`src/rtl/trap_seq_if.sv`:
```
// Trap access channel between the trap sequencer and the CSR block.
// The CSR block answers csr_rdata combinationally from csr_addr.
interface trap_seq_if;
  logic        csr_we;
  logic [11:0] csr_addr;
  logic [31:0] csr_wdata;
  logic [31:0] csr_rdata;

  modport master (
    output csr_we,
    output csr_addr,
    output csr_wdata,
    input  csr_rdata
  );

  modport slave (
    input  csr_we,
    input  csr_addr,
    input  csr_wdata,
    output csr_rdata
  );
endinterface

```
`src/rtl/trap_seq.sv`:
```
// Trap sequencer: on an exception, interrupt or mret from idex it holds the pipeline,
// updates mepc/mcause/mtval/mstatus through the trap CSR channel and issues one redirect.
module trap_seq #(
  parameter bit VECTORED_EN = 1'b0
) (
  input  logic              clk,
  input  logic              rst_n,
  input  logic              ecall_i,
  input  logic              ebreak_i,
  input  logic              illegal_i,
  input  logic              mret_i,
  input  logic [31:0]       inst_i,
  input  logic [31:0]       pc_i,
  input  logic [31:0]       pc_next_i,
  input  logic              hx_valid_i,
  input  logic              ex_trap_i,
  input  logic              tcmp_trap_i,
  input  logic              soft_trap_i,
  input  logic              mstatus_mie_i,
  input  logic              idex_csr_we_i,
  trap_seq_if.master        csr,
  output logic              hold_o,
  output logic              jump_o,
  output logic [31:0]       jump_addr_o
);

  localparam logic [11:0] CSR_MSTATUS = 12'h300;
  localparam logic [11:0] CSR_MTVEC   = 12'h305;
  localparam logic [11:0] CSR_MEPC    = 12'h341;
  localparam logic [11:0] CSR_MCAUSE  = 12'h342;
  localparam logic [11:0] CSR_MTVAL   = 12'h343;

  localparam logic [31:0] CAUSE_ILLEGAL = 32'd2;
  localparam logic [31:0] CAUSE_EBREAK  = 32'd3;
  localparam logic [31:0] CAUSE_ECALL   = 32'd11;
  localparam logic [31:0] CAUSE_EXT     = 32'h8000_000B;
  localparam logic [31:0] CAUSE_TIMER   = 32'h8000_0007;
  localparam logic [31:0] CAUSE_SOFT    = 32'h8000_0003;

  typedef enum logic [3:0] {
    S_IDLE,
    S_W_EPC,
    S_W_CAUSE,
    S_W_TVAL,
    S_W_STAT,
    S_JMP,
    S_R_STAT,
    S_M_W_STAT,
    S_JMP_EPC
  } state_t;

  state_t      state;
  state_t      state_nxt;

  logic [31:0] cause_q;
  logic [31:0] epc_q;
  logic [31:0] tval_q;
  logic        is_int_q;
  logic        mpie_q;

  logic        exc_req;
  logic        irq_req;
  logic        take_trap;
  logic        take_mret;
  logic        event_detect;
  logic [31:0] cause_d;
  logic [31:0] epc_d;
  logic [31:0] tval_d;
  logic [31:0] vec_off;

  logic        we;
  logic [11:0] addr;
  logic [31:0] wdata;
  logic        jump;
  logic [31:0] jump_addr;

  // Priority encode the idex event; interrupts resume at the next pc, exceptions re-execute.
  always_comb begin
    cause_d = '0;
    epc_d   = pc_i;
    tval_d  = '0;
    exc_req = illegal_i | ebreak_i | ecall_i;
    irq_req = mstatus_mie_i & (ex_trap_i | tcmp_trap_i | soft_trap_i);
    if (illegal_i) begin
      cause_d = CAUSE_ILLEGAL;
      tval_d  = inst_i;
    end else if (ebreak_i) begin
      cause_d = CAUSE_EBREAK;
      tval_d  = pc_i;
    end else if (ecall_i) begin
      cause_d = CAUSE_ECALL;
    end else if (mstatus_mie_i && ex_trap_i) begin
      cause_d = CAUSE_EXT;
      epc_d   = pc_next_i;
    end else if (mstatus_mie_i && tcmp_trap_i) begin
      cause_d = CAUSE_TIMER;
      epc_d   = pc_next_i;
    end else if (mstatus_mie_i && soft_trap_i) begin
      cause_d = CAUSE_SOFT;
      epc_d   = pc_next_i;
    end
  end

  assign take_trap    = (state == S_IDLE) && hx_valid_i && (exc_req || irq_req);
  assign take_mret    = (state == S_IDLE) && hx_valid_i && mret_i && !exc_req && !irq_req;
  assign event_detect = take_trap | take_mret;

  // Vector offset applies only to interrupts when mtvec selects vectored mode.
  assign vec_off = (VECTORED_EN && (csr.csr_rdata[1:0] == 2'b01) && is_int_q) ?
                   {cause_q[29:0], 2'b00} : 32'h0;

  always_ff @(posedge clk or negedge rst_n) begin
    if (!rst_n) begin
      state <= S_IDLE;
    end else begin
      state <= state_nxt;
    end
  end

  always_ff @(posedge clk or negedge rst_n) begin
    if (!rst_n) begin
      cause_q  <= '0;
      epc_q    <= '0;
      tval_q   <= '0;
      is_int_q <= 1'b0;
      mpie_q   <= 1'b0;
    end else begin
      if (take_trap) begin
        cause_q  <= cause_d;
        epc_q    <= epc_d;
        tval_q   <= tval_d;
        is_int_q <= !exc_req;
      end
      if (state == S_R_STAT) begin
        mpie_q <= csr.csr_rdata[7];
      end
    end
  end

  // A write state only advances once idex is not claiming the CSR port this cycle.
  always_comb begin
    state_nxt = state;
    we        = 1'b0;
    addr      = '0;
    wdata     = '0;
    jump      = 1'b0;
    jump_addr = '0;
    unique case (state)
      S_IDLE: begin
        if (take_trap) begin
          state_nxt = S_W_EPC;
        end else if (take_mret) begin
          state_nxt = S_R_STAT;
        end
      end
      S_W_EPC: begin
        we    = 1'b1;
        addr  = CSR_MEPC;
        wdata = epc_q;
        if (!idex_csr_we_i) state_nxt = S_W_CAUSE;
      end
      S_W_CAUSE: begin
        we    = 1'b1;
        addr  = CSR_MCAUSE;
        wdata = cause_q;
        if (!idex_csr_we_i) state_nxt = S_W_TVAL;
      end
      S_W_TVAL: begin
        we    = 1'b1;
        addr  = CSR_MTVAL;
        wdata = tval_q;
        if (!idex_csr_we_i) state_nxt = S_W_STAT;
      end
      S_W_STAT: begin
        we    = 1'b1;
        addr  = CSR_MSTATUS;
        wdata = {24'h0, csr.csr_rdata[3], 3'h0, 1'b0, 3'h0};
        if (!idex_csr_we_i) state_nxt = S_JMP;
      end
      S_JMP: begin
        addr      = CSR_MTVEC;
        jump      = 1'b1;
        jump_addr = {csr.csr_rdata[31:2], 2'b00} + vec_off;
        state_nxt = S_IDLE;
      end
      S_R_STAT: begin
        addr      = CSR_MSTATUS;
        state_nxt = S_M_W_STAT;
      end
      S_M_W_STAT: begin
        we    = 1'b1;
        addr  = CSR_MSTATUS;
        wdata = {24'h0, 1'b1, 3'h0, mpie_q, 3'h0};
        if (!idex_csr_we_i) state_nxt = S_JMP_EPC;
      end
      S_JMP_EPC: begin
        addr      = CSR_MEPC;
        jump      = 1'b1;
        jump_addr = csr.csr_rdata;
        state_nxt = S_IDLE;
      end
      default: begin
        state_nxt = S_IDLE;
      end
    endcase
  end

  assign csr.csr_we    = we;
  assign csr.csr_addr  = addr;
  assign csr.csr_wdata = wdata;
  assign jump_o        = jump;
  assign jump_addr_o   = jump_addr;
  assign hold_o        = event_detect | (state != S_IDLE);

endmodule

```
`src/flat_wrapper.sv`:
```
// flat-port wrapper written by rule: the top's interface ports become plain ports
module trap_seq_flat 
#(
  parameter bit VECTORED_EN = 1'b0
)
  (clk, rst_n, ecall_i, ebreak_i, illegal_i, mret_i, inst_i, pc_i, pc_next_i, hx_valid_i, ex_trap_i, tcmp_trap_i, soft_trap_i, mstatus_mie_i, idex_csr_we_i, hold_o, jump_o, jump_addr_o, csr_csr_we, csr_csr_addr, csr_csr_wdata, csr_csr_rdata);
  trap_seq_if csr_i ();
  input  logic clk;
  input  logic rst_n;
  input  logic ecall_i;
  input  logic ebreak_i;
  input  logic illegal_i;
  input  logic mret_i;
  input  logic [31:0] inst_i;
  input  logic [31:0] pc_i;
  input  logic [31:0] pc_next_i;
  input  logic hx_valid_i;
  input  logic ex_trap_i;
  input  logic tcmp_trap_i;
  input  logic soft_trap_i;
  input  logic mstatus_mie_i;
  input  logic idex_csr_we_i;
  output logic hold_o;
  output logic jump_o;
  output logic [31:0] jump_addr_o;
  output wire logic [$bits(csr_i.csr_we)-1:0] csr_csr_we;
  output wire logic [$bits(csr_i.csr_addr)-1:0] csr_csr_addr;
  output wire logic [$bits(csr_i.csr_wdata)-1:0] csr_csr_wdata;
  input wire logic [$bits(csr_i.csr_rdata)-1:0] csr_csr_rdata;
  assign csr_csr_we = csr_i.csr_we;
  assign csr_csr_addr = csr_i.csr_addr;
  assign csr_csr_wdata = csr_i.csr_wdata;
  assign csr_i.csr_rdata = csr_csr_rdata;
  trap_seq #(.VECTORED_EN(VECTORED_EN)) u_core (.clk(clk), .rst_n(rst_n), .ecall_i(ecall_i), .ebreak_i(ebreak_i), .illegal_i(illegal_i), .mret_i(mret_i), .inst_i(inst_i), .pc_i(pc_i), .pc_next_i(pc_next_i), .hx_valid_i(hx_valid_i), .ex_trap_i(ex_trap_i), .tcmp_trap_i(tcmp_trap_i), .soft_trap_i(soft_trap_i), .mstatus_mie_i(mstatus_mie_i), .idex_csr_we_i(idex_csr_we_i), .csr(csr_i), .hold_o(hold_o), .jump_o(jump_o), .jump_addr_o(jump_addr_o));
endmodule
```
`config.mk`:
```
export PLATFORM = ihp-sg13g2
export DESIGN_NAME = trap_seq_flat
export DESIGN_NICKNAME = d
export VERILOG_FILES = /design/src/rtl/trap_seq_if.sv /design/src/rtl/trap_seq.sv /design/src/flat_wrapper.sv
export SDC_FILE = /design/constraint.sdc
export NUM_CORES = 1
export LEC_CHECK = 0
export CAP_MARGIN = 15
export CORE_ASPECT_RATIO = 1.75
export CORE_MARGIN = 20
export CORE_UTILIZATION = 55
export CTS_BUF_LIST = sg13g2_buf_2 sg13g2_buf_4 sg13g2_buf_8
export CTS_CLUSTER_DIAMETER = 40
export DETAILED_ROUTE_END_ITERATION = 8
export DONT_BUFFER_PORTS = 1
export PLACE_DENSITY_LB_ADDON = 0.1
export SETUP_SLACK_MARGIN = 0.1
export SYNTH_ARGS = -nofsm -noshare
export SYNTH_HDL_FRONTEND = slang
export SYNTH_SLANG_ARGS = --single-unit
```
`constraint.sdc`:
```
create_clock -name clk -period 1.4 [get_ports clk]
set_clock_uncertainty 0.15 [all_clocks]
set_input_delay 0.07 -clock clk [delete_from_list [all_inputs] [get_ports clk]]
set_output_delay 0.07 -clock clk [all_outputs]
set_load 0.02 [all_outputs]
```
`ihp-sg13g2_excerpts/config.mk`:
```
# Excerpt of ihp-sg13g2/config.mk
# The design's config.mk overrides what is set with ?=.
export DONT_USE_CELLS += \
sg13g2_lgcp_1 \
sg13g2_sighold \
sg13g2_slgcp_1 \
sg13g2_dfrbp_2
export CORE_MARGIN ?= 17.5
export PLACE_DENSITY ?= 0.65
export MIN_ROUTING_LAYER    ?= Metal2
export MAX_ROUTING_LAYER    ?= Metal5
```
`ihp-sg13g2_excerpts/tech.lef`:
```
# Excerpt of ihp-sg13g2/lef/sg13g2_tech.lef
LAYER Metal2
  TYPE ROUTING ;
  DIRECTION VERTICAL ;
  PITCH 0.48 ;
  WIDTH 0.20 ;
END Metal2
LAYER Metal3
  TYPE ROUTING ;
  DIRECTION HORIZONTAL ;
  PITCH 0.42 ;
  WIDTH 0.20 ;
END Metal3
LAYER Metal4
  TYPE ROUTING ;
  DIRECTION VERTICAL ;
  PITCH 0.48 ;
  WIDTH 0.20 ;
END Metal4
LAYER Metal5
  TYPE ROUTING ;
  DIRECTION HORIZONTAL ;
  PITCH 0.42 ;
  WIDTH 0.20 ;
END Metal5
# Excerpt of ihp-sg13g2/lef/sg13g2_stdcell.lef
SITE CoreSite
  CLASS CORE ;
  SIZE 0.48 BY 3.78 ;
END CoreSite
```
`ihp-sg13g2_excerpts/setRC.tcl`:
```
# Excerpt of ihp-sg13g2/setRC.tcl
# Resistance in kohm and capacitance in pF, per um of wire. Final timing uses extracted values instead.
set_layer_rc -layer Metal2 -resistance 2.53519E-03 -capacitance 1.69121E-04
set_layer_rc -layer Metal3 -resistance 1.54329E-03 -capacitance 1.82832E-04
set_layer_rc -layer Metal4 -resistance 6.31424E-04 -capacitance 1.66454E-04
set_layer_rc -layer Metal5 -resistance 6.84051E-04 -capacitance 8.57431E-05
set_wire_rc -signal -resistance 2.07259E-03 -capacitance 1.73072E-04
set_wire_rc -clock -resistance 2.48603E-03 -capacitance 1.44812E-04
```
`ihp-sg13g2_excerpts/cells.lib`:
```
/* Parts of the Liberty data used for synthesis and timing (excerpt, values as in the source).
   Cells: for some kinds of gate, the type with the most total area after synthesis of run 1. It
   also covers part of the worst setup path after synthesis of run 1. Some of that path's arcs have
   their delay table, with only the index points near the path's slews and loads. The other tables
   are samples, cut to their first index points. Other cells, attributes and tables are omitted. */
/* ihp-sg13g2/lib/sg13g2_stdcell_typ_1p20V_25C.lib */
library (sg13g2_stdcell_typ_1p20V_25C) {
  delay_model : table_lookup;
  capacitive_load_unit (1,pf);
  leakage_power_unit : "1pW";
  time_unit : "1ns";
  voltage_unit : "1V";
  input_threshold_pct_fall : 50;
  input_threshold_pct_rise : 50;
  nom_temperature : 25;
  nom_voltage : 1.2;
  output_threshold_pct_fall : 50;
  output_threshold_pct_rise : 50;
  slew_lower_threshold_pct_fall : 20;
  slew_lower_threshold_pct_rise : 20;
  slew_upper_threshold_pct_fall : 80;
  slew_upper_threshold_pct_rise : 80;
  operating_conditions (sg13g2_stdcell_typ_1p20V_25C) {
    process : 1;
    temperature : 25;
    voltage : 1.2;
  }
  power_lut_template (POWER_7x7ds1) {
    variable_1 : input_transition_time;
    variable_2 : total_output_net_capacitance;
  }
  lu_table_template (TIMING_DELAY_7x7ds1) {
    variable_1 : input_net_transition;
    variable_2 : total_output_net_capacitance;
  }
  power_lut_template (passive_POWER_7x1ds1) {
    variable_1 : input_transition_time;
  }
  cell (sg13g2_a22oi_1) {
    area : 10.8486;
    cell_leakage_power : 138.865;
    pin (Y) {
      direction : "output";
      function : "!((A1*A2)+(B1*B2))";
      max_capacitance : 0.3;
    }
    pin (A1) {
      direction : "input";
      capacitance : 0.00310361;
      rise_capacitance : 0.00308057;
      fall_capacitance : 0.00312665;
    }
    pin (A2) {
      direction : "input";
      capacitance : 0.00309569;
      rise_capacitance : 0.00314706;
      fall_capacitance : 0.00304433;
    }
    pin (B1) {
      direction : "input";
      capacitance : 0.00303787;
      rise_capacitance : 0.00317505;
      fall_capacitance : 0.0029007;
    }
    pin (B2) {
      direction : "input";
      capacitance : 0.00301539;
      rise_capacitance : 0.00307879;
      fall_capacitance : 0.002952;
    }
  }
  cell (sg13g2_and2_1) {
    area : 9.072;
    cell_leakage_power : 137.61;
    pin (X) {
      direction : "output";
      function : "(A*B)";
      max_capacitance : 0.3;
    }
    pin (A) {
      direction : "input";
      capacitance : 0.00254256;
      rise_capacitance : 0.00254437;
      fall_capacitance : 0.00254074;
    }
    pin (B) {
      direction : "input";
      capacitance : 0.00253612;
      rise_capacitance : 0.0025895;
      fall_capacitance : 0.00248274;
    }
  }
  cell (sg13g2_buf_1) {
    area : 7.2576;
    pin (X) {
      direction : "output";
      function : "A";
      max_capacitance : 0.3;
      timing () {
        related_pin : "A";
        timing_sense : positive_unate;
        timing_type : combinational;
        cell_rise (TIMING_DELAY_7x7ds1) {
          index_1 ("0.0186, 0.0966, 0.174, 0.3294");
          index_2 ("0.001, 0.0234, 0.039");
          values ( \
            "0.0497009, 0.115315, 0.158891", \
            "0.0829743, 0.149228, 0.192875", \
            "0.103788, 0.170779, 0.214343", \
            "0.132908, 0.202704, 0.246186" \
          );
        }
      }
    }
    pin (A) {
      direction : "input";
      capacitance : 0.00226339;
      rise_capacitance : 0.00229273;
      fall_capacitance : 0.00223405;
    }
  }
  cell (sg13g2_buf_4) {
    area : 14.5152;
    pin (X) {
      direction : "output";
      function : "A";
      max_capacitance : 1.2;
      timing () {
        related_pin : "A";
        timing_sense : positive_unate;
        timing_type : combinational;
        cell_rise (TIMING_DELAY_7x7ds1) {
          index_1 ("0.0186, 0.0966, 0.174");
          index_2 ("0.001, 0.0936");
          values ( \
            "0.0708627, 0.146472", \
            "0.112562, 0.189354", \
            "0.142069, 0.221334" \
          );
        }
      }
    }
    pin (A) {
      direction : "input";
      capacitance : 0.00370215;
      rise_capacitance : 0.0038592;
      fall_capacitance : 0.00354511;
    }
  }
  cell (sg13g2_dfrbpq_1) {
    area : 48.9888;
    cell_leakage_power : 510.516;
    pin (Q) {
      direction : "output";
      function : "IQ";
      max_capacitance : 0.3;
      timing () {
        related_pin : "CLK";
        timing_sense : non_unate;
        timing_type : rising_edge;
        cell_rise (TIMING_DELAY_7x7ds1) {
          index_1 ("0.0186, 0.0966, 0.174");
          index_2 ("0.001, 0.0234, 0.039");
          values ( \
            "0.156312, 0.221556, 0.264872", \
            "0.193883, 0.259702, 0.303134", \
            "0.219552, 0.28525, 0.328671" \
          );
        }
      }
    }
    pin (CLK) {
      direction : "input";
      capacitance : 0.00276968;
      rise_capacitance : 0.00296935;
      fall_capacitance : 0.00253673;
      internal_power () {
        rise_power (passive_POWER_7x1ds1) {
          index_1 ("0.0186, 0.0966, 0.174");
          values ( \
            "0.0110468, 0.0106605, 0.0106869" \
          );
        }
      }
    }
    pin (D) {
      direction : "input";
      capacitance : 0.00141962;
      rise_capacitance : 0.00140953;
      fall_capacitance : 0.00142972;
    }
    pin (RESET_B) {
      direction : "input";
      capacitance : 0.00508666;
      rise_capacitance : 0.00509659;
      fall_capacitance : 0.00507838;
    }
    ff (IQ,IQN) {
      clear : "RESET_B'";
      clocked_on : "CLK";
      next_state : "D";
    }
  }
  cell (sg13g2_mux2_1) {
    area : 18.144;
    cell_leakage_power : 246.339;
    pin (X) {
      direction : "output";
      function : "(!S*A0)+(S*A1)";
      max_capacitance : 0.3;
      internal_power () {
        related_pin : "S";
        rise_power (POWER_7x7ds1) {
          index_1 ("0.0186, 0.0966");
          index_2 ("0.001, 0.0234, 0.039");
          values ( \
            "0.00907677, 0.00945737, 0.00948487", \
            "0.00898543, 0.00934673, 0.00940513" \
          );
        }
      }
    }
    pin (A0) {
      direction : "input";
      capacitance : 0.00278055;
      rise_capacitance : 0.00282301;
      fall_capacitance : 0.00273808;
    }
    pin (A1) {
      direction : "input";
      capacitance : 0.00288461;
      rise_capacitance : 0.0029269;
      fall_capacitance : 0.00284232;
    }
    pin (S) {
      direction : "input";
      capacitance : 0.00505031;
      rise_capacitance : 0.00509659;
      fall_capacitance : 0.00500403;
    }
  }
  cell (sg13g2_nor3_1) {
    area : 9.072;
    pin (Y) {
      direction : "output";
      function : "!(A+B+C)";
      max_capacitance : 0.3;
      timing () {
        related_pin : "A";
        timing_sense : negative_unate;
        timing_type : combinational;
        cell_fall (TIMING_DELAY_7x7ds1) {
          index_1 ("0.0966, 0.174, 0.3294");
          index_2 ("0.001, 0.0234");
          values ( \
            "0.0590057, 0.125673", \
            "0.0774816, 0.161785", \
            "0.102843, 0.216692" \
          );
        }
      }
      timing () {
        related_pin : "B";
        timing_sense : negative_unate;
        timing_type : combinational;
        cell_rise (TIMING_DELAY_7x7ds1) {
          index_1 ("0.0186, 0.0966, 0.174");
          index_2 ("0.001, 0.0234");
          values ( \
            "0.0713288, 0.270165", \
            "0.0964829, 0.298894", \
            "0.112423, 0.325133" \
          );
        }
      }
    }
    pin (A) {
      direction : "input";
      capacitance : 0.00301098;
      rise_capacitance : 0.00297013;
      fall_capacitance : 0.00305182;
    }
    pin (B) {
      direction : "input";
      capacitance : 0.00302226;
      rise_capacitance : 0.00301265;
      fall_capacitance : 0.00303188;
    }
    pin (C) {
      direction : "input";
      capacitance : 0.00289876;
      rise_capacitance : 0.00297618;
      fall_capacitance : 0.00282134;
    }
  }
  cell (sg13g2_o21ai_1) {
    area : 9.072;
    cell_leakage_power : 126.64;
    pin (Y) {
      direction : "output";
      function : "!((A1+A2)*B1)";
      max_capacitance : 0.3;
    }
    pin (A1) {
      direction : "input";
      capacitance : 0.00337155;
      rise_capacitance : 0.00346418;
      fall_capacitance : 0.00327892;
    }
    pin (A2) {
      direction : "input";
      capacitance : 0.0033406;
      rise_capacitance : 0.00352754;
      fall_capacitance : 0.00315366;
    }
    pin (B1) {
      direction : "input";
      capacitance : 0.00320963;
      rise_capacitance : 0.00329962;
      fall_capacitance : 0.00311964;
    }
  }
  cell (sg13g2_or2_1) {
    area : 9.072;
    pin (X) {
      direction : "output";
      function : "(A+B)";
      max_capacitance : 0.3;
      timing () {
        related_pin : "B";
        timing_sense : positive_unate;
        timing_type : combinational;
        cell_rise (TIMING_DELAY_7x7ds1) {
          index_1 ("0.0966, 0.174, 0.3294");
          index_2 ("0.001, 0.0234");
          values ( \
            "0.0863646, 0.152687", \
            "0.107793, 0.174958", \
            "0.137422, 0.208057" \
          );
        }
      }
    }
    pin (A) {
      direction : "input";
      capacitance : 0.00246875;
      rise_capacitance : 0.0024593;
      fall_capacitance : 0.00247819;
    }
    pin (B) {
      direction : "input";
      capacitance : 0.00229712;
      rise_capacitance : 0.00234896;
      fall_capacitance : 0.00224527;
    }
  }
}
```
Yosys cells after proc, flatten, opt, wreduce, memory -nomap -nowiden
Index checks and enable logic that the tools add are counted.

Word-level logic and storage cells: 71. Input bits: 140. Output and inout bits: 79. Register bits: 101.

Reduce and logical (&&, ||, !) cells: 18. Bitwise logic cells: 7. Equal/unequal tests: 14. Muxes and demuxes: 27.

Operators with widths (count): 2-to-1 mux 32 bit (14); case mux 32 bit (5 select lines) (1); case mux 32 bit (2 select lines) (1); case mux 10 bit (5 select lines) (1); 2-to-1 mux 4 bit (7); case mux 4 bit (7 select lines) (1); == test 4 x 3 -> 1 bit, second input constant (4); != test 2 bit, second input constant (5); == test 4 x 2 -> 1 bit, second input constant (2); logical AND 1 bit (8); bitwise OR 1 bit (6); AND reduction 6 bit (1); OR reduction 5 bit (1); == test 4 x 1 -> 1 bit, second input constant (1); == test 4 bit, second input constant (1); logical NOT 4 bit (1); nonzero test 4 bit (1); OR reduction 2 bit (2); != test 3 x 1 -> 1 bit, second input constant (1); OR reduction 3 bit (1); logical NOT 1 bit (2); 2-to-1 mux 1 bit (2); bitwise AND 1 bit (1); logical OR 1 bit (1).

Longest topological paths before layout
Gate-level depths: netlist of run 1.

Word-level depth: 8. Depth in mapped cells: 9. Depth with buffers taken out: 6.

Least setup slack after synthesis of run 1
No wires, ideal clock.

Path type: flip-flop to output port. Start: register u_core.state[0]. End: output port csr_csr_addr[9]. Buffers on the path: 3. Required time: 1.180 ns. Slack: 0.056 ns. Stages on the path, launching flop included: 7. Arrival: 1.124 ns. Cell sequence: dfrbpq_1 > buf_4 > buf_1 > nor3_1 > nor3_1 > or2_1 > buf_1.

Cells in the longest elaborated chain, start to end: 3. Elaborated cells between the ends (all ways): 11. Those cells by class: eq/ne: 8; mux: 1; reduce/logical: 2.

Ends and longest elaborated chain: start: declaration (line trap_seq.sv:52) `state_t state;`; start signal: assignment (line trap_seq.sv:116) `state <= state_nxt;`; == test 4 x 3 -> 1 bit (tied with other cells) (line trap_seq.sv:148) `unique case (state)`; OR reduction 3 bit (no line) or OR reduction 2 bit (tied branches); case mux 10 bit (5 select lines) (*) (line trap_seq.sv:148); end: declaration (line flat_wrapper.sv:27) `output wire logic [$bits(csr_i.csr_addr)-1:0] csr_csr_addr;`.

Every way passes the cells marked *; elsewhere a longest branch is shown, timed or not.

Worst setup path in the final report of run 1
Start: register u_core.state[2]. End: output port csr_csr_wdata[19].

Cells in the longest elaborated chain, start to end: 2. Elaborated cells between the ends (all ways): 6. Those cells by class: eq/ne: 5; mux: 1.

Ends and longest elaborated chain: == test 4 x 3 -> 1 bit (tied with other cells) (line trap_seq.sv:148); case mux 32 bit (5 select lines) (*) (line trap_seq.sv:148); end: declaration (line flat_wrapper.sv:28) `output wire logic [$bits(csr_i.csr_wdata)-1:0] csr_csr_wdata;`.

Marked as above.

Cells and area after synthesis of run 1, for the excerpt's cell types
Cells by type: dfrbpq_1 (count 74, area of all instances 3625.2 µm²); mux2_1 (count 72, area of all instances 1306.4 µm²); a22oi_1 (count 63, area of all instances 683.5 µm²); o21ai_1 (count 38, area of all instances 344.7 µm²); and2_1 (count 36, area of all instances 326.6 µm²); buf_4 (count 14, area of all instances 203.2 µm²); buf_1 (count 19, area of all instances 137.9 µm²); nor3_1 (count 5, area of all instances 45.4 µm²); or2_1 (count 2, area of all instances 18.1 µm²); types not in the excerpt (21) (count 142, area of all instances 1300.9 µm²); all cells (count 465, area of all instances 7991.9 µm²).

Slew, load and delay along the worst setup path after synthesis of run 1
No wires, ideal clock.

Path type: flip-flop to output port. Launch clock arrival: 0.0000 ns.

Arcs: dfrbpq_1 (arc CLK -> Q, edges rise -> rise, input transition 0.0000 ns, fanout 1, output load 0.0039 pF, arc delay 0.1557 ns, arrival at the output 0.1557 ns); buf_4 (arc A -> X, edges rise -> rise, input transition 0.0281 ns, fanout 7, output load 0.0220 pF, arc delay 0.0931 ns, arrival at the output 0.2488 ns); buf_1 (arc A -> X, edges rise -> rise, input transition 0.0394 ns, fanout 10, output load 0.0380 pF, arc delay 0.1652 ns, arrival at the output 0.4140 ns); nor3_1 (arc A -> Y, edges rise -> fall, input transition 0.1627 ns, fanout 2, output load 0.0059 pF, arc delay 0.0926 ns, arrival at the output 0.5066 ns); nor3_1 (arc B -> Y, edges fall -> rise, input transition 0.0608 ns, fanout 2, output load 0.0224 pF, arc delay 0.2763 ns, arrival at the output 0.7828 ns); or2_1 (arc B -> X, edges rise -> rise, input transition 0.3112 ns, fanout 2, output load 0.0223 pF, arc delay 0.2007 ns, arrival at the output 0.9836 ns); buf_1 (arc A -> X, edges rise -> rise, input transition 0.1015 ns, fanout 1, output load 0.0200 pF, arc delay 0.1405 ns, arrival at the output 1.1241 ns).

Arrival: 1.1241 ns. Required time: 1.1800 ns. Slack: 0.0559 ns.

==> qor.csv, run 1 <==
stage,metric,value,unit
synth,"count leader, synth",dfrbpq_1,
floorplanning,tap cells,0,
clocking,"Clk Latency, worst-skew pair",0.23,ns
global_route,GRT Total Usage,12.2,%
floorplanning,starting density of the core,56.9,%
global_route,initial antenna violation count,0,
cells_and_area,Final Cell Area,0.0117,sq mm
pwr,sequential share of power,44.0,%
setup_path,"Max FO, Critical Path",7,
pwr,clock network power share,14.3,%
place,buffers added on ports,0,
clocking,CTS Buf Count,17,
sta,max-fanout violation count,1,
floorplanning,Die Y,199,um
floorplanning,CORE AREA,0.0141,sq mm
pwr,Tot Pwr,0.0103,W
pwr,Net Sw Frac,28.6,%
sta,Final Cycle Share,101,%
sta,Rel. slew slack,89.1,%
synth,synth cell count leaders,"dfrbpq_1 (74), mux2_1 (72), a22oi_1 (63)",
clocking,CTS tree,built,
sta,Final Worst Setup Slack,-0.00915,ns
setup_path,crit path buf inv count,5,
setup_path,r2r setup slk,0,ns
sta,pins over their slew limit,0,
synth,register area share after synthesis,45.4,%
drt,Initial DRC Count,378,
pwr,Psw,0.00296,W
cells_and_area,ant diodes,0,
synth,largest area contributor in the netlist,dfrbpq_1,
global_route,vias in the first global route,4251,
clocking,htree depth,4,
drt,post-route ant nets,0,
setup_path,reg2reg end,u_core.epc_q[18],
floorplanning,die width,131,um
sta,worst slew pin tran,0.273,ns
setup_path,critical path cell sequence,buf_8 > buf_16 > nor3_2 > and2_2 > buf_8 > buf_16 > a22oi_1 > inv_2,
job,Max-Cap Viols,0,
drt,DR WL/cell,37.4,um
setup_path,Worst Path Required,1.18,ns
sta,Final setup viols,5,
place,HPWL Detailed,15800,um
drt,Residual DRC,0,
cells_and_area,synth-to-layout area growth,46.9,%
sta,fmax,710,MHz
synth,synthesized netlist cell count,465,
synth,"Top FF cell, synth",dfrbpq_1,
setup_path,"slowest stage delay, CP",0.20,ns
floorplanning,Top Ports,219,
pwr,cell-internal power,0.00737,W
synth,Area contributors post-synth,"dfrbpq_1 (45%), mux2_1 (16%), a22oi_1 (8.6%)",
synth,"Cell Area, Synth",0.00799,sq mm
clocking,Worst-path clk slew,0.03,ns
synth,"Avg Cell Area, Syn",17.2,sq um
drt,number of iterations in the first detailed-routing pass,4,
cells_and_area,post-layout util,83.5,%
global_route,remaining global-route overflow,0,
place,GPL Wtd Cong,0.726,
worst_hold_path,hold crit path type,primary input to async pin,
cells_and_area,share of cells above drive strength 1,27.8,%
synth,post-synthesis register bit count,74,
pwr,Gate power share,41.6,%
setup_path,CP max-delay cell,dfrbpq_2,
place,Area after DPL,0.00814,sq mm
floorplanning,Die Area,0.0262,sq mm
cells_and_area,Final nets,788,
sta,Fin Setup TNS,-0.0311,ns
pwr,Leak Pwr,292,nW
sta,fin crit period,1.41,ns
clocking,# hold bufs at CTS,108,
sta,endpoints failing hold,74,
setup_path,Startpoint Class,flop,
clocking,maximum clock insertion buffer count,2,
floorplanning,Std-Cell Rows,41,
drt,via-per-instance ratio,6.76,
pwr,Peak supply drop,7370,uV
sta,RSZ-0062 raised after global routing,yes,
global_route,first-pass GRT wire length,34200,um
setup_path,nature of the critical path endpoint,output port,
synth,synth unique cells,30,
sta,worst hold slack,-0.202,ns
global_route,largest net degree at the start of global routing,75,
setup_path,Reg2Reg Depth,8,
setup_path,crit path kind,flop to output port,
setup_path,Worst EP arrival,1.19,ns
run_status,status,"complete, but fails checks",
synth,post-synth top area share,45.4,%
drt,Vias,4410,
drt,Routed WL,24400,um
setup_path,Reg-to-Reg Start,u_core.state[2],
pwr,power per cell area,880,mW/mm^2
run_status,failing checks,"negative hold slack, max-fanout violations, negative setup slack",
clocking,CTS Root Cell,buf_8,
setup_path,"delay-heaviest family, CP",buffers and inverters,
clocking,clk sinks,74,
synth,Ys Warns,1,
how the worst max path moves through the flow:
stage | cells after the start | slack [ns] | to | from
after floorplan | 8 | 0.14 | csr_csr_wdata[11] | u_core.state[1]
after global placement | 8 | 0.02 | jump_addr_o[22] | u_core.state[2]
after detailed placement | 8 | -0.05 | jump_addr_o[14] | u_core.state[2]
after CTS | 7 | 0.001 | csr_csr_wdata[5] | u_core.state[2]
after global routing | 7 | -0.07 | csr_csr_wdata[1] | u_core.state[2]
final | 8 | -0.009 | csr_csr_wdata[19] | u_core.state[2]
layout by cell type (no fill, tap or decap), types with 3 or more instances in the layout:
cell type,n
dlygate4sd3_1,107
mux2_1,72
dfrbpq_1,70
a22oi_1,63
buf_8,45
o21ai_1,38
buf_1,34
and2_2,32
inv_2,31
nand2_1,27
buf_16,17
nand2_2,15
buf_2,13
inv_1,8
buf_4,7
nand3_1,6
a21oi_1,6
tielo,6
nor2_1,5
nand2b_1,5
and2_1,4
nor3_2,4
nand4_1,4
dfrbpq_2,4
nor2_2,3
a21oi_2,3
nor4_2,3
nor3_1,3
worst reg2reg max path, stage delays in order, from the launching register on:
cell and delay, ns:
dfrbpq_2 0.20, buf_8 0.09, nor4_2 0.17, buf_1 0.11, nand2_2 0.07, a21oi_2 0.11
buf_8 0.13, buf_16 0.09, mux2_1 0.17
cell families after synthesis:
logic type	count (synthesis)	synth area share (%)
AOI/OAI and AO/OA	113	14.5
DFF	74	45.4
and+or+nand+nor	122	13.6
buffers and inverters	82	9.94
other	1	0.0908
xor gates and xnor gates	1	0.182
muxes	72	16.3
area by class of cell:
type / count / area (sq um)
multi-input cells: 308 / 3730
fillers: 452 / 2320
repair buffers: 207 / 3660
flip-flops and latches: 74 / 3630
clock inverters: 6 / 32.7
tie cells: 6 / 43.5
inverters: 34 / 247
clock buffers: 17 / 401
power groups by stage:
stage / combinational [W] / sequential, W / clock, W
2_1_floorplan: 0.00227 / 0.00438 / 0
3_3_place_gp: 0.00277 / 0.00451 / 0
3_5_place_dp: 0.00282 / 0.00452 / 0
4_1_cts: 0.00383 / 0.00451 / 0.00149
5_1_grt: 0.00456 / 0.00461 / 0.00157
6_report: 0.00430 / 0.00455 / 0.00148
registers in the layout, summed over array words and instances (netlist names):
name and flops:
u_core.mpie_q 1, u_core.tval_q 32, u_core.cause_q 5, u_core.epc_q 32
u_core.state 4
stage by stage:
step                      setup WS (ns)  cells
after floorplan                   0.141    470
after global placement           0.0193    488
after detailed placement        -0.0529    488
after CTS                       0.00107    645
after global routing            -0.0652    652
final                          -0.00915    652
layer usage:
metal,part of all wire [%],wire (um),GRT usage [%],vias up
Metal4,4.9,1180,0.585,2
Metal1,-,-,-,2060
Metal2,57,13800,34.7,2172
Metal3,39,9410,16.1,176
Metal5,0.0041,1,0,-
what timing repair did:
action,4_1_cts,5_1_grt
resized for setup,140,55
hold endpoints to repair,145,74
setup endpoints to repair,132,142
pin swaps,71,39
setup buffers,26,7
Note: power is estimated with default switching activity, not from simulation.
==> run 2: changes to the inputs <==
- CORE_ASPECT_RATIO: 1.75 -> not set
- REMOVE_ABC_BUFFERS: not set -> 1
==> run 2 against run 1 <==
Compared with the run above: clock power barely moved; critical path type unchanged; the run still ends with negative hold slack, max-fanout violations, negative setup slack unresolved; critical endpoint is now jump_addr_o[16]; via count is 7.0% higher; fmax is 11% lower; non-clock buffer count up 28.
==> qor.csv, run 2 (synthesized netlist as in run 1, its figures left out) <==
stage,metric,value,unit,change
floorplanning,tap cells,0,,unchanged
cells_and_area,Final Cell Area,0.0122,sq mm,was 0.0117 sq mm
setup_path,Crit path depth,9,,was 8
clocking,CTS tree,built,,unchanged
sta,pins over their slew limit,0,,unchanged
sta,max-fanout violation count,1,,unchanged
drt,DR WL/cell,39.0,um,was 37.4 um
place,Area after DPL,0.00805,sq mm,was 0.00814 sq mm
setup_path,CP most frequent cell,buf_1,,
sta,worst slew pin tran,0.265,ns,was 0.273 ns
setup_path,"slowest stage delay, CP",0.23,ns,was 0.20 ns
run_status,status,"complete, but fails checks",,unchanged
drt,via-per-instance ratio,6.94,,was 6.76
global_route,initial antenna violation count,0,,unchanged
drt,Initial DRC Count,403,,was 378
setup_path,reg2reg end,u_core.tval_q[2],,was u_core.epc_q[18]
global_route,vias in the first global route,4486,,was 4251
floorplanning,Die Y,161,um,was 199 um
floorplanning,starting density of the core,56.9,%,about the same
pwr,power per cell area,878,mW/mm^2,was 880 mW/mm^2
sta,Final Worst Setup Slack,-0.182,ns,was -0.00915 ns
sta,endpoints failing hold,74,,unchanged
sta,Final setup viols,139,,was 5
setup_path,r2r setup slk,-0.15,ns,was 0 ns
pwr,Gate power share,43.5,%,was 41.6%
cells_and_area,"commonest non-fill, non-tap cells in the layout","dlygate4sd3_1 (109), mux2_1 (72), dfrbpq_1 (70)",,"was dlygate4sd3_1 (107), mux2_1 (72), dfrbpq_1 (70)"
sta,Fin Setup TNS,-13.08,ns,was -0.0311 ns
floorplanning,Std-Cell Rows,31,,was 41
drt,Vias,4718,,was 4410
cells_and_area,share of cells above drive strength 1,31.2,%,was 27.8%
clocking,maximum clock insertion buffer count,2,,unchanged
setup_path,Worst EP arrival,1.36,ns,was 1.19 ns
global_route,largest net degree at the start of global routing,75,,unchanged
run_status,failing checks,"negative hold slack, max-fanout violations, negative setup slack",,unchanged
cells_and_area,Final nets,816,,was 788
setup_path,"delay-heaviest family, CP",buffers and inverters,,unchanged
sta,Rel. slew slack,89.4,%,was 89.1%
global_route,GRT Total Usage,12.4,%,was 12.2%
setup_path,Reg-to-Reg Start,u_core.state[2],,unchanged
pwr,sequential share of power,42.7,%,was 44.0%
pwr,Leak Pwr,280,nW,was 292 nW
place,HPWL Detailed,14700,um,was 15800 um
drt,number of iterations in the first detailed-routing pass,4,,unchanged
clocking,CTS Root Cell,buf_4,,was buf_8
floorplanning,Top Ports,219,,unchanged
pwr,Peak supply drop,15700,uV,was 7370 uV
place,GPL Wtd Cong,0.565,,was 0.726
pwr,cell-internal power,0.00758,W,was 0.00737 W
sta,fin crit period,1.58,ns,was 1.41 ns
setup_path,crit path kind,flop to output port,,unchanged
floorplanning,CORE AREA,0.0141,sq mm,about the same
cells_and_area,ant diodes,0,,unchanged
cells_and_area,synth-to-layout area growth,52.6,%,was 46.9%
floorplanning,die width,161,um,was 131 um
setup_path,Startpoint Class,flop,,unchanged
sta,fmax,632,MHz,was 710 MHz
sta,worst hold slack,-0.315,ns,was -0.202 ns
clocking,"Clk Latency, worst-skew pair",0.34,ns,was 0.23 ns
pwr,clock network power share,13.8,%,was 14.3%
worst_hold_path,hold crit path type,primary input to async pin,,unchanged
setup_path,Worst Path Required,1.18,ns,about the same
drt,Routed WL,26500,um,was 24400 um
job,Max-Cap Viols,0,,unchanged
sta,Final Cycle Share,113,%,was 101%
clocking,htree depth,4,,unchanged
global_route,remaining global-route overflow,0,,unchanged
clocking,CTS Buf Count,17,,unchanged
cells_and_area,"most common cell after layout, fill and taps aside",dlygate4sd3_1,,unchanged
pwr,Psw,0.00313,W,was 0.00296 W
floorplanning,Die Area,0.0258,sq mm,was 0.0262 sq mm
cells_and_area,Largest regs,"u_core.epc_q x32, u_core.tval_q x32, u_core.cause_q x5",,unchanged
clocking,clk sinks,74,,unchanged
global_route,first-pass GRT wire length,35400,um,was 34200 um
sta,RSZ-0062 raised after global routing,yes,,unchanged
setup_path,critical path cell sequence,buf_8 > nor2_2 > nand2_2 > a21oi_2 > buf_1 > buf_1 > buf_1 > buf_1 > and2_2,,was buf_8 > buf_16 > nor3_2 > and2_2 > buf_8 > buf_16 > a22oi_1 > inv_2
setup_path,nature of the critical path endpoint,output port,,unchanged
setup_path,Reg2Reg Depth,8,,unchanged
setup_path,crit path buf inv count,5,,unchanged
drt,Residual DRC,0,,unchanged
pwr,Net Sw Frac,29.2,%,was 28.6%
setup_path,CP max-delay cell,dfrbpq_2,,unchanged
clocking,# hold bufs at CTS,109,,was 108
drt,post-route ant nets,0,,unchanged
place,buffers added on ports,0,,unchanged
clocking,Worst-path clk slew,0.04,ns,was 0.03 ns
setup_path,"Max FO, Critical Path",4,,was 7
## run 2: layer usage
layer	GRT usage [%]	routed length, um
Metal5	0	6
Metal4	0.774	2000
Metal3	17.3	10100
Metal2	33.8	14400
## run 2: area by class of cell
class                      instances  area [sq um]
multi-input combinational        308          3800
sequential                        74          3630
clock buffer                      17           392
tie                                6          43.5
timing repair buffer             235          4050
fill                             396          1860
clock inverter                     6          32.7
inverter                          34           249
## run 2: power by group through the flow
stage	Combinational [W]	Sequential, W	Clock [W]
after floorplan	0.00189	0.00448	0
after detailed placement	0.00272	0.00452	0
after CTS	0.00403	0.00451	0.00148
after global placement	0.00267	0.00451	0
after global routing	0.00492	0.00462	0.00160
final	0.00466	0.00457	0.00148
## run 2: what timing repair did
item | CTS | global route
pin swaps | 100 | 36
endpoints found under the hold margin | 147 | 74
endpoints found under the setup margin | 127 | 144
resized for setup | 189 | 48
setup buffers | 41 | 21
cloned | 0 | 0
## run 2: worst register-to-register path, stage delays in order (launching register included)
cell and delay [ns]:
dfrbpq_2 0.23, buf_1 0.10, buf_2 0.09, nor4_2 0.18
and2_2 0.16, o21ai_1 0.14, buf_2 0.14, buf_8 0.09
o21ai_1 0.13
## run 2: worst max path at each step
stage / startpoint / end / slack (ns)
after floorplan: ex_trap_i / u_core.state[1] / -1.25
after global placement: u_core.state[2] / u_core.state[2] / 0.03
after detailed placement: u_core.state[3] / u_core.state[2] / 0.008
after CTS: u_core.state[3] / csr_csr_wdata[26] / -0.09
after global routing: u_core.state[2] / jump_addr_o[16] / -0.27
final: u_core.state[2] / jump_addr_o[16] / -0.18
## run 2: per-stage QoR
step / hold WS [ns] / util (%) / cells / setup slack, ns / power [W]
6_report: -0.315 / 86.8 / 680 / -0.182 / 0.0107
5_1_grt: -0.331 / 86.8 / 680 / -0.274 / 0.0111
4_1_cts: -0.308 / 83.0 / 654 / -0.0906 / 0.0100
3_5_place_dp: 0.0445 / 57.2 / 481 / 0.00763 / 0.00724
3_3_place_gp: 0.0305 / 57.2 / 481 / 0.0263 / 0.00718
2_1_floorplan: -0.00847 / - / 422 / -1.25 / 0.00637
==> run 3: changes to the inputs <==
==> constraint.sdc (replaced) <==
create_clock -name clk -period 1.4 [get_ports clk]
set_clock_uncertainty 0.15 [all_clocks]
set_input_delay 0.21 -clock clk [delete_from_list [all_inputs] [get_ports clk]]
set_output_delay 0.21 -clock clk [all_outputs]
set_load 0.02 [all_outputs]
==> run 3 against run 2 <==
Compared with the run above: the run still ends with negative hold slack, max-fanout violations, negative setup slack unresolved; routed wire length down 4.7%; flip-flop and latch count stayed put; critical path type unchanged; total power decreased by 1.9%; critical path depth decreased by 2; final area shrank 1.6%.
==> qor.csv, run 3 (synthesized netlist as in run 1, its figures left out) <==
stage,metric,value,unit,change
sta,Rel. slew slack,87.5,%,was 89.4%
floorplanning,Top Ports,219,,unchanged
setup_path,crit path kind,flop to output port,,unchanged
drt,Initial DRC Count,326,,was 403
drt,via-per-instance ratio,6.77,,was 6.94
sta,RSZ-0062 raised after global routing,yes,,unchanged
global_route,vias in the first global route,4427,,was 4486
setup_path,critical path cell sequence,buf_1 > nor3_2 > and2_2 > buf_8 > buf_16 > a22oi_1 > inv_2,,was buf_8 > nor2_2 > nand2_2 > a21oi_2 > buf_1 > buf_1 > buf_1 > buf_1 > and2_2
setup_path,"Max FO, Critical Path",7,,was 4
global_route,first-pass GRT wire length,34600,um,was 35400 um
setup_path,Worst Path Required,1.04,ns,was 1.18 ns
clocking,# hold bufs at CTS,105,,was 109
cells_and_area,Reg area,0.00363,sq mm,unchanged
setup_path,Startpoint Class,flop,,unchanged
sta,Final Cycle Share,117,%,was 113%
drt,Vias,4666,,was 4718
sta,endpoints failing hold,74,,unchanged
global_route,GRT Total Usage,12.0,%,was 12.4%
floorplanning,Die Area,0.0258,sq mm,unchanged
sta,pins over their slew limit,0,,unchanged
run_status,failing checks,"negative hold slack, max-fanout violations, negative setup slack",,unchanged
pwr,Leak Pwr,281,nW,was 280 nW
place,GPL Wtd Cong,0.565,,about the same
pwr,power per cell area,875,mW/mm^2,was 878 mW/mm^2
drt,DR WL/cell,36.7,um,was 39.0 um
sta,fmax,611,MHz,was 632 MHz
place,dpl cells,498,,was 481
sta,worst hold slack,-0.165,ns,was -0.315 ns
setup_path,nature of the critical path endpoint,output port,,unchanged
run_status,status,"complete, but fails checks",,unchanged
cells_and_area,share of cells above drive strength 1,29.8,%,was 31.2%
floorplanning,tap cells,0,,unchanged
job,Max-Cap Viols,0,,unchanged
cells_and_area,Largest regs,"u_core.epc_q x32, u_core.tval_q x32, u_core.cause_q x5",,unchanged
sta,fin crit period,1.64,ns,was 1.58 ns
drt,post-route ant nets,0,,unchanged
setup_path,crit path buf inv count,4,,was 5
setup_path,Reg-to-Reg Start,u_core.state[1],,was u_core.state[2]
sta,Final setup viols,142,,was 139
floorplanning,CORE AREA,0.0141,sq mm,unchanged
clocking,maximum clock insertion buffer count,2,,unchanged
setup_path,"delay-heaviest family, CP",buffers and inverters,,unchanged
drt,DRT Metal2 WL,14100,um,was 14400 um
floorplanning,Std-Cell Rows,31,,unchanged
place,buffers added on ports,0,,unchanged
cells_and_area,synth-to-layout area growth,50.1,%,was 52.6%
sta,Final Worst Setup Slack,-0.236,ns,was -0.182 ns
clocking,Worst-path clk slew,0.03,ns,was 0.04 ns
sta,worst slew pin tran,0.313,ns,was 0.265 ns
drt,Routed WL,25300,um,was 26500 um
pwr,Tot Pwr,0.0105,W,was 0.0107 W
floorplanning,Die Y,161,um,unchanged
clocking,htree depth,4,,unchanged
cells_and_area,Finished Layout Cells,689,,was 680
cells_and_area,Final nets,825,,was 816
clocking,CTS Root Cell,buf_4,,unchanged
cells_and_area,ant diodes,0,,unchanged
clocking,clk sinks,74,,unchanged
global_route,largest net degree at the start of global routing,75,,unchanged
global_route,initial antenna violation count,0,,unchanged
cells_and_area,"most common cell after layout, fill and taps aside",dlygate4sd3_1,,unchanged
clocking,"Clk Latency, worst-skew pair",0.33,ns,was 0.34 ns
setup_path,CP max-delay cell,dfrbpq_2,,unchanged
setup_path,Critical path origin,u_core.state[3],,was u_core.state[2]
drt,Metal4 routed WL,1620,um,was 2000 um
cells_and_area,multi-input logic area,0.00377,sq mm,was 0.00380 sq mm
floorplanning,die width,161,um,unchanged
cells_and_area,"commonest non-fill, non-tap cells in the layout","dlygate4sd3_1 (105), mux2_1 (72), dfrbpq_1 (70)",,"was dlygate4sd3_1 (109), mux2_1 (72), dfrbpq_1 (70)"
clocking,CTS Buf Count,17,,unchanged
setup_path,"slowest stage delay, CP",0.22,ns,was 0.23 ns
drt,Metal3 wire len,9590,um,was 10100 um
cells_and_area,Filler cells,424,,was 396
setup_path,Worst EP arrival,1.28,ns,was 1.36 ns
sta,max-fanout violation count,1,,unchanged
place,pre-CTS WS,-0.0580,ns,was 0.00763 ns
worst_hold_path,hold crit path type,primary input to async pin,,unchanged
drt,number of iterations in the first detailed-routing pass,5,,was 4
place,HPWL Detailed,15000,um,was 14700 um
global_route,remaining global-route overflow,0,,unchanged
pwr,Peak supply drop,25300,uV,was 15700 uV
floorplanning,starting density of the core,56.9,%,unchanged
clocking,CTS tree,built,,unchanged
drt,Residual DRC,0,,unchanged
[run 3: cell count changes in the layout (fill, tap and decap cells not counted), sizes merged]
| cell | change |
|---|---|
| dlygate4sd3 | -4 |
| buf | +13 |
[run 3: final timing paths]
kind,endpoint,slack (ns),depth (start not counted)
setup / recovery,csr_csr_wdata[29],-0.24,7
hold / removal,u_core.epc_q[25],-0.17,0
setup reg to reg,u_core.epc_q[24],-0.11,10
hold reg to reg,u_core.tval_q[8],0.14,2
max in group asynchronous,u_core.cause_q[1],1.20,0
min in group clk,u_core.cause_q[31],0.02,3
[run 3: area by class of cell]
class,instances,share of cell area (%)
repair buffers,244,32.3
multi-input cells,308,31.4
flip-flops and latches,74,30.3
clock buffers,17,3.27
inverters,34,2.10
tie cells,6,0.363
clock inverters,6,0.272
[run 3: per-stage QoR]
step	util (%)	instance area (sq um)	setup TNS, ns
after floorplan	-	7420	-79.82
after global placement	59.5	8370	-0.0915
after detailed placement	59.5	8370	-0.987
after CTS	82.2	11600	-9.99
after global routing	85.4	12000	-25.56
final	85.4	12000	-17.74
[run 3: worst register-to-register path: stages (launching register included)]
cell,delay [ns]
dfrbpq_2,0.22
buf_8,0.09
buf_8,0.07
buf_8,0.07
nor4_2,0.11
buf_1,0.12
nand2_2,0.08
a21oi_2,0.11
buf_2,0.12
buf_8,0.09
mux2_1,0.17
[run 3: report_power, final]
part | total [W] | switching (W) | internal (W)
sequential | 0.00458 | 0.000409 | 0.00417
clock | 0.00145 | 0.000581 | 0.000873
combinational | 0.00447 | 0.00208 | 0.00239
total | 0.0105 | 0.00307 | 0.00743
[run 3: what timing repair did]
| item | CTS | global route |
|---|---|---|
| resized for setup | 156 | 40 |
| hold endpoints to repair | 144 | 74 |
| endpoints found under the setup margin | 136 | 144 |
| pin swaps | 103 | 35 |
| setup buffers | 35 | 22 |
[run 3: routing by layer]
metal / global-route usage [%] / vias up / share of wire [%]
Metal1: - / 2141 / -
Metal2: 33.2 / 2265 / 56
Metal3: 16.6 / 258 / 38
Metal4: 0.440 / 2 / 6.4
Metal5: 0 / - / 0.067
